### src/rtl/pc_sequencer_pkg.sv
// Shared definitions for the PC sequencer: state encoding, address defaults
// and the sequential fetch step.
package pc_sequencer_pkg;

  typedef enum logic [1:0] {
    BOOT  = 2'd0,
    FETCH = 2'd1,
    HOLD  = 2'd2,
    TRAP  = 2'd3
  } pcseq_state_e;

  localparam logic [31:0] RESET_ADDR_DEFAULT = 32'h0000_0000;
  localparam logic [31:0] EXC_VECTOR_DEFAULT = 32'h0000_0080;
  localparam logic [31:0] PC_STEP            = 32'd4;

  function automatic logic [31:0] word_align(input logic [31:0] addr);
    return {addr[31:2], 2'b00};
  endfunction

endpackage

### src/rtl/pc_next_mux.sv
// Next-address priority select: eret > jump > branch > pending redirect > pc+4.
// Redirect targets are passed through unaligned; the caller decides how to treat low bits.
module pc_next_mux
  import pc_sequencer_pkg::*;
(
  input  logic        eret_i,
  input  logic [31:0] epc_i,
  input  logic        jump_i,
  input  logic [31:0] jump_target_i,
  input  logic        branch_i,
  input  logic [31:0] branch_target_i,
  input  logic        pend_valid_i,
  input  logic [31:0] pend_addr_i,
  input  logic [31:0] pc_current_i,
  output logic        live_o,
  output logic [31:0] live_target_o,
  output logic        redirect_o,
  output logic [31:0] sel_raw_o
);

  always_comb begin
    live_o        = eret_i | jump_i | branch_i;
    live_target_o = branch_target_i;
    if (jump_i) live_target_o = jump_target_i;
    if (eret_i) live_target_o = epc_i;

    redirect_o = live_o | pend_valid_i;
    if (live_o)            sel_raw_o = live_target_o;
    else if (pend_valid_i) sel_raw_o = pend_addr_i;
    else                   sel_raw_o = pc_current_i + PC_STEP;
  end

endmodule

### src/rtl/pc_sequencer.sv
// Fetch-side PC write-port controller with imem req/ack handshake and stall hold.
// Optional macro PCSEQ_MISALIGN_TRAP_EN: misaligned redirect targets trap instead of being cleared.
module pc_sequencer
  import pc_sequencer_pkg::*;
#(
  parameter logic [31:0] RESET_ADDR = RESET_ADDR_DEFAULT,
  parameter logic [31:0] EXC_VECTOR = EXC_VECTOR_DEFAULT
) (
  input  logic        clock,
  input  logic        reset,
  input  logic        stall,
  input  logic        branch_taken,
  input  logic [31:0] branch_target,
  input  logic        jump,
  input  logic [31:0] jump_target,
  input  logic        eret,
  input  logic        exception,
  input  logic [31:0] pc_current,
  input  logic        imem_ack,
  output logic        imem_req,
  output logic [31:0] imem_addr,
  output logic [31:0] next_pc,
  output logic        pc_write,
  output logic        fetch_valid,
  output logic [31:0] epc,
  output logic        misalign
);

  pcseq_state_e state_q, state_d;
  logic [31:0]  epc_q, epc_d;
  logic         pend_valid_q, pend_valid_d;
  logic [31:0]  pend_addr_q, pend_addr_d;

  logic        live;
  logic [31:0] live_target;
  logic        redirect;
  logic [31:0] sel_raw;
  logic [31:0] sel_addr;
  logic        bad;

  pc_next_mux u_mux (
    .eret_i          (eret),
    .epc_i           (epc_q),
    .jump_i          (jump),
    .jump_target_i   (jump_target),
    .branch_i        (branch_taken),
    .branch_target_i (branch_target),
    .pend_valid_i    (pend_valid_q),
    .pend_addr_i     (pend_addr_q),
    .pc_current_i    (pc_current),
    .live_o          (live),
    .live_target_o   (live_target),
    .redirect_o      (redirect),
    .sel_raw_o       (sel_raw)
  );

`ifdef PCSEQ_MISALIGN_TRAP_EN
  assign sel_addr = sel_raw;
  assign bad      = redirect & (sel_raw[1:0] != 2'b00);
`else
  assign sel_addr = redirect ? word_align(sel_raw) : sel_raw;
  assign bad      = 1'b0;
`endif

  assign epc = epc_q;

  always_comb begin
    state_d      = state_q;
    epc_d        = epc_q;
    pend_valid_d = pend_valid_q;
    pend_addr_d  = pend_addr_q;
    imem_req     = 1'b0;
    imem_addr    = '0;
    next_pc      = RESET_ADDR;
    pc_write     = 1'b0;
    fetch_valid  = 1'b0;
    misalign     = 1'b0;

    case (state_q)
      // BOOT is also the state held while reset is asserted; the write waits for release.
      BOOT: begin
        pc_write = ~reset;
        state_d  = FETCH;
      end
      FETCH, HOLD: begin
        next_pc = sel_addr;
        if (state_q == FETCH) begin
          imem_req  = 1'b1;
          imem_addr = pc_current;
        end
        if (exception) begin
          state_d = TRAP;
          epc_d   = pc_current;
        end else if (state_q == HOLD || imem_ack) begin
          fetch_valid = 1'b1;
          if (stall) begin
            state_d = HOLD;
          end else if (bad) begin
            misalign = 1'b1;
            epc_d    = sel_raw;
            state_d  = TRAP;
          end else begin
            pc_write = 1'b1;
            state_d  = FETCH;
          end
        end
      end
      TRAP: begin
        pc_write = 1'b1;
        next_pc  = EXC_VECTOR;
        state_d  = FETCH;
      end
      default: state_d = BOOT;
    endcase

    // Any PC write consumes the pending redirect; otherwise a live pulse is remembered.
    if (pc_write) begin
      pend_valid_d = 1'b0;
    end else if (live && !exception && (state_q == FETCH || state_q == HOLD)) begin
      pend_valid_d = 1'b1;
      pend_addr_d  = live_target;
    end
  end

  always_ff @(posedge clock or posedge reset) begin
    if (reset) begin
      state_q      <= BOOT;
      epc_q        <= '0;
      pend_valid_q <= 1'b0;
      pend_addr_q  <= '0;
    end else begin
      state_q      <= state_d;
      epc_q        <= epc_d;
      pend_valid_q <= pend_valid_d;
      pend_addr_q  <= pend_addr_d;
    end
  end

endmodule

### config.mk
export PLATFORM = ihp-sg13g2
export DESIGN_NAME = pc_sequencer
export DESIGN_NICKNAME = d
export VERILOG_FILES = /design/src/rtl/pc_sequencer_pkg.sv /design/src/rtl/pc_next_mux.sv /design/src/rtl/pc_sequencer.sv
export SDC_FILE = /design/constraint.sdc
export NUM_CORES = 1
export LEC_CHECK = 0
export ABC_AREA = 1
export BUFFER_PORTS_ARGS = -buffer_cell sg13g2_buf_4
export CORE_MARGIN = 20
export CORE_UTILIZATION = 40
export CTS_BUF_LIST = sg13g2_buf_16
export DETAILED_ROUTE_END_ITERATION = 10
export PLACE_DENSITY = 0.64
export SYNTH_ARGS = -nofsm -noshare
export SYNTH_HDL_FRONTEND = slang
export SYNTH_HIERARCHICAL = 1
export SYNTH_SLANG_ARGS = --single-unit
### constraint.sdc
create_clock -name clock -period 3.75 [get_ports clock]
set_input_delay 0.75 -clock clock [delete_from_list [all_inputs] [get_ports clock]]
set_output_delay 0.75 -clock clock [all_outputs]
set_load 0.1 [all_outputs]
==> flow_summary.yaml, run 1 <==
setup_path:
  r2r_slack_ns: 1.84
  crit_path_start_kind: "primary input"
  worstRegToRegCells: 9
  rr_endpoint: "epc[16]$_DFFE_PP0P_"
  critPathCaptureType: "primary output"
  crit_arrival_ns: 3.06
  r2r-start: "state_q[1]$_DFFE_PP0P_"
  required_ns: 3.00
  timing_worst_setup_path_type: "primary input to primary output"
  cp_max_fo: 7
sta:
  setup_violations: 6
  setup_ws_ns: -0.06218
  maxSlewHeadroom: 0.8543
  min_period_over_period: 1.017
  clock.fmax_ghz: 0.2623
  tightestPinTransition_ns: 0.3653
  hold_violations: 0
  slew_violations: 0
  period_needed_ns: 3.812
  rsz0062_at_grt: "true"
  fin_skew_ns: 0.006286
  drv_fanout: 1
floorplanning:
  core_mm2: 0.02144
  tap-cell-count: 0
  die_x_um: 189.5
  start_util: 0.4167
  die_y_um: 189.5
  design.die.area_mm2: 0.03590
  rows: 38
  num_io_pins: 204
synthesis:
  synthesis.area_mm2: 0.008936
  synth.largest_area_cell: "dfrbpq_1"
  ys_ff_latch: 67
  yosysWarnings: 4
  synth_area_leaders: "dfrbpq_1 37%, nand2_1 16%, o21ai_1 9.0%"
  ys_types: 24
  syn_nets: 869
  synth_cells: 765
  syn_avg_cell_area_um2: 11.68
  yosysTopAreaCellShare: 0.3674
  ys_seq_area_frac: 0.3674
pwr:
  peakVddDrop_uv: 3983
  intPower_mw: 2.557
  pwr-share-comb: 0.441
  power_mw: 4.317
  p_per_area_mw_per_mm2: 322.9
  p_switching_mw: 1.760
  sw_frac_of_total: 0.4076
  clockPowerShare: 0.219
  seqPwrFrac: 0.340
  p_leak_nw: 617.8
run_status:
  violations: "max-fanout violations, negative setup slack"
  status: "complete, but fails checks"
finish:
  instances_no_fill: 1053
  syn2layout_area_growth_pct: 49.60
  fin_nets: 1146
  diodes: 0
  layout-drive-gt1-share: 0.2441
routing:
  dr.pass1.iters: 5
  detail_route.wl_per_cell_um: 27.18
  ant_nets: 0
  vias: 6115
  totalWireLength_mm: 28.62
  vias_per_cell: 5.807
  drt_iter0_markers: 447
  drc_errors: 0
placement:
  dpl.hpwl_mm: 23.43
  port_buffers: 202
  gp_congestion: 0.5684
  place_inst: 1002
cts:
  cts_root_buf: "buf_16"
  cts_buffers: 17
  cts_tree: "built"
  clk_pin_slew_ns: 0.02
  clk_latency_ns: 0.21
  cts.sinks: 67
  htreeDepth: 4
  cts.hold.buffers_added: 0
  clock_path_buffers: 2
global_route:
  grt_pass1_vias: 6024
  grt_pass1_wl_mm: 43.37
  antenna_found_initial: 0
  grt_max_degree: 17
  grtUsageTotal: 0.1057
  grt.overflow.total: 0
worst_hold_path:
  hp-start: "pend_addr_q[18]$_DFFE_PP0P_"
  min_path_cells: 2
  hold_end: "pend_addr_q[18]$_DFFE_PP0P_"
  holdCritPathClass: "flop to flop"
flow_run:
  cap_viol_max_count: 0
## power groups by stage
stage | clock (mW) | combinational [mW] | sequential, mW
floorplan | 0 | 0.983 | 1.79
global placement | 0 | 1.85 | 1.47
detailed placement | 0 | 1.87 | 1.47
CTS | 0.952 | 1.90 | 1.47
global route | 0.983 | 2.01 | 1.49
finish | 0.945 | 1.90 | 1.47
## registers in the layout, summed over array words and instances, names as in the netlist
register and count:
pend_valid_q 1, state_q 2, epc 32, pend_addr_q 32
## kinds of logic (layout without fill, tap and decap cells)
family,count (synthesis),in the layout,synth area share
xor gates and xnor gates,8,8,0.01300
DFF,67,67,0.3674
buffers and inverters,158,446,0.1143
AOI/OAI and AO/OA,169,169,0.1790
other,1,1,0.0008123
and+or+nand+nor,362,362,0.3255
## critical path, stage by stage
cell and delay, ns:
buf_16 0.05, nand3_1 0.14, nor3_2 0.12, nand4_1 0.17
buf_2 0.13, nor3_2 0.08, nand4_1 0.18, nor3_2 0.13
nand4_1 0.11, buf_2 0.11, nor3_2 0.09, nand4_1 0.11
buf_2 0.11, nor3_2 0.10, buf_8 0.11, nand3_1 0.11
buf_2 0.12, a21oi_2 0.06, o21ai_1 0.07, nor2b_2 0.10
buf_8 0.11
## cell usage in the layout (no fill, tap or decap), types with 20 or more instances in the layout
master	instances
nand2_1	193
buf_4	189
inv_1	112
buf_1	104
o21ai_1	89
nor2_1	70
dfrbpq_1	67
a21oi_1	42
nand4_1	37
a22oi_1	35
nor2b_1	21
buf_16	20
## per-layer routing
metal   track usage  routed length (um)
Metal2       0.2676               14690
Metal3       0.1659               12720
Metal4    0.0007436                1188
Metal5            0                  25
## synthesized netlist by cell type
master      n
a21o_1      1
dfrbpq_1   67
buf_2       3
buf_1      48
a22oi_1    35
buf_8       2
buf_4       3
tielo       1
nor3_2      6
inv_1     102
nand2_1   197
xnor2_1     6
a21oi_1    44
nand3_1     6
o21ai_1    89
nand2b_1    5
nand4_1    37
nand3b_1    1
xor2_1      2
and2_1      1
nor3_1      3
nor2_1     74
nor2b_1    31
or2_2       1
## through the flow
stage / setup WS [ns] / hold slack, ns / area, um^2 / util / TNS (ns)
after global placement: -0.05840 / 0.2761 / 12110 / 0.5649 / -0.1793
after detailed placement: -0.1566 / 0.2800 / 12110 / 0.5649 / -0.6815
final: -0.06218 / 0.2889 / 13370 / 0.6235 / -0.1867
after floorplan: -0.03405 / 0.2651 / 8969 / - / -0.08975
after global routing: -0.2530 / 0.3024 / 13370 / 0.6235 / -1.741
after CTS: -0.1746 / 0.2878 / 13240 / 0.6173 / -0.9727
## area by class of cell
| type | instances | area [um^2] |
|---|---|---|
| Fill cell | 1151 | 8074 |
| Multi-Input combinational cell | 539 | 4701 |
| Timing Repair Buffer | 314 | 3972 |
| Sequential cell | 67 | 3282 |
| Clock buffer | 17 | 771.1 |
| Inverter | 102 | 564.3 |
| Clock inverter | 13 | 70.76 |
| Tie cell | 1 | 7.258 |
## worst max path at each step
stage	startpoint	cells after the start	to
global route	pc_current[3]	22	next_pc[31]
CTS	pc_current[4]	21	next_pc[30]
detailed placement	pc_current[3]	20	next_pc[30]
finish	pc_current[3]	21	next_pc[30]
floorplan	pc_current[4]	15	next_pc[30]
global placement	pc_current[4]	20	next_pc[30]
## repair_timing
action | 4_1_cts | 5_1_grt
setup endpoints to repair | 7 | 11
setup buffers | 16 | 8
resized for setup | 20 | 18
gates cloned | 0 | 0
pin swaps | 15 | 21
Note: power is estimated with default switching activity, not from simulation.
==> run 2, diff against run 1 <==
--- a/config.mk
+++ b/config.mk
@@ -6,12 +6,13 @@
 export NUM_CORES = 1
 export LEC_CHECK = 0
 export ABC_AREA = 1
-export BUFFER_PORTS_ARGS = -buffer_cell sg13g2_buf_4
 export CORE_MARGIN = 20
 export CORE_UTILIZATION = 40
 export CTS_BUF_LIST = sg13g2_buf_16
 export DETAILED_ROUTE_END_ITERATION = 10
-export PLACE_DENSITY = 0.64
+export DONT_BUFFER_PORTS = 1
+export PLACE_DENSITY = 0.53
+export RECOVER_POWER = 100
 export SYNTH_ARGS = -nofsm -noshare
 export SYNTH_HDL_FRONTEND = slang
 export SYNTH_HIERARCHICAL = 1
==> run 2 against run 1 <==
  * The flow finishes with violations (max-fanout violations)
  * Combinational power down 35%
  * Clock power down 0.7%
  * Total power down 6.9%
  * Hold slack worse by 0.0041 ns
  * Final cell count down 16%
  * Non-clock buffer count down 164
  * Core utilization down 13 points
  * Cell area down 20%
  * Critical endpoint unchanged
  * Largest cell class unchanged
==> flow_summary.yaml, run 2 (same netlist as run 1, synthesis figures left out) <==
cts:
  cts_buffers: 17
  clk_pin_slew_ns: 0.02
  cts_root_buf: "buf_16"
  cts_tree: "built"
  clk_latency_ns: 0.22
  clock_path_buffers: 2
  cts.sinks: 67
  htreeDepth: 4
routing:
  vias_per_cell: 6.015
  wl_metal3_mm: 12.11
  drc_errors: 0
  ant_nets: 0
  detail_route.wl_per_cell_um: 28.91
  wl_metal4_um: 773
  drt_iter0_markers: 247
  routed.top_layer: "Metal4"
  totalWireLength_mm: 25.70
  wl_metal2_mm: 12.81
  dr.pass1.iters: 4
  vias: 5347
finish:
  fin_nets: 982
  diodes: 0
  fin_util: 0.4984
  layout-drive-gt1-share: 0.06412
  ff_latch_area_mm2: 0.003282
  fillCellCount: 1341
  multi_input_area_mm2: 0.004672
  final_common_cell: "nand2_1"
  layout_common_cells: "196 x nand2_1, 132 x buf_1, 113 x inv_1"
  syn2layout_area_growth_pct: 19.59
global_route:
  grt_max_degree: 66
  antenna_found_initial: 0
  grt.overflow.total: 0
  grtUsageTotal: 0.09460
  grt_pass1_vias: 5296
  grt_pass1_wl_mm: 38.35
setup_path:
  crit_end: "next_pc[30]"
  critPathCaptureType: "primary output"
  r2r-start: "state_q[1]$_DFFE_PP0P_"
  slowest_stage: "nand4_1"
  path_cells: "nand3_1 > nor3_2 > nand4_1 > buf_2 > nor3_2 > nand4_1 > nor3_2 > nand4_1 > nor3_2 > nand4_1 > buf_2 > nor3_2 > buf_8 > nand2_1 > nand2b_1 > a21oi_1 > o21ai_1 > nor2b_2 > buf_8"
  timing_worst_setup_path_type: "primary input to primary output"
  critPathMaxStageDelay_ns: 0.18
  required_ns: 3.00
  r2r_slack_ns: 1.79
  cp_max_fo: 7
  cp-startpoint: "pc_current[4]"
  crit_path_start_kind: "primary input"
  crit_arrival_ns: 2.94
  rr_endpoint: "epc[20]$_DFFE_PP0P_"
  worstRegToRegCells: 10
  crit_path_frequent_cell: "nor3_2"
floorplanning:
  num_io_pins: 204
  die_y_um: 189.5
  start_util: 0.4167
  core_mm2: 0.02144
  rows: 38
  die_x_um: 189.5
  tap-cell-count: 0
  design.die.area_mm2: 0.03590
pwr:
  p_per_area_mw_per_mm2: 376.0
  peakVddDrop_uv: 8191
  power_mw: 4.018
  p_leak_nw: 720.8
placement:
  dpl.hpwl_mm: 21.24
  port_buffers: 0
  gp_congestion: 0.5685
sta:
  rsz0062_at_grt: "true"
  drv_fanout: 1
  hold_violations: 0
  fin_skew_ns: 0.005151
  slew_violations: 0
  maxSlewHeadroom: 0.7479
  setup_violations: 0
  clock.fmax_ghz: 0.2708
  tightestPinTransition_ns: 0.6321
  min_period_over_period: 0.9846
  period_needed_ns: 3.692
run_status:
  violations: "max-fanout violations"
  status: "complete, but fails checks"
worst_hold_path:
  holdCritPathClass: "flop to flop"
flow_run:
  cap_viol_max_count: 0
## run 2: final cells by class
class	instances	area share
Multi-Input combinational cell	539	0.4372
Sequential cell	67	0.3071
Timing Repair Buffer	150	0.1239
Clock buffer	17	0.07216
Inverter	102	0.05229
Clock inverter	13	0.006621
Tie cell	1	0.0006791
## run 2: critical path, delay by kind of cell
| family | cells | cell delay, ns |
|---|---|---|
| AOI/OAI and AO/OA | 2 | 0.17 |
| buffers and inverters | 4 | 0.45 |
| and+or+nand+nor | 13 | 1.56 |
## run 2: power by group
part	switching [mW]	internal, mW	total, mW
logic	0.910	0.332	1.24
registers	0.493	1.35	1.84
clock network	0.274	0.663	0.938
## run 2: how the worst min path moves through the flow
stage / from / endpoint / slack (ns) / cells past startpoint
after global routing: pend_addr_q[17]$_DFFE_PP0P_ / pend_addr_q[17]$_DFFE_PP0P_ / 0.30 / 2
after global placement: pend_addr_q[16]$_DFFE_PP0P_ / pend_addr_q[16]$_DFFE_PP0P_ / 0.28 / 2
after CTS: pend_addr_q[17]$_DFFE_PP0P_ / pend_addr_q[17]$_DFFE_PP0P_ / 0.29 / 2
final: pend_addr_q[30]$_DFFE_PP0P_ / pend_addr_q[30]$_DFFE_PP0P_ / 0.28 / 2
after floorplan: pend_addr_q[31]$_DFFE_PP0P_ / pend_addr_q[31]$_DFFE_PP0P_ / 0.27 / 2
after detailed placement: pend_addr_q[17]$_DFFE_PP0P_ / pend_addr_q[17]$_DFFE_PP0P_ / 0.28 / 2
## run 2: per-layer routing
metal	global-route usage	up-vias
Metal1	-	2755
Metal2	0.2241	2466
Metal3	0.1610	126
Metal4	0	0
Metal5	0	-
## run 2: what timing repair did
item,in CTS,in global routing
setup endpoints to repair,5,8
hold buffers,0,0
setup buffers,2,9
pin swaps,2,7
resized for setup,0,7
## run 2: per-stage QoR
step	TNS [ns]	hold slack, ns	setup WS [ns]	instances	instance area [um^2]
2_1_floorplan	-0.08975	0.2651	-0.03405	765	8969
3_3_place_gp	-0.09215	0.2770	-0.03889	848	9769
5_1_grt	-0.7667	0.3010	-0.1767	889	10690
6_report	0	0.2848	0.05783	889	10690
3_5_place_dp	-0.3926	0.2792	-0.1024	848	9769
4_1_cts	0	0.2871	0.008748	880	10640
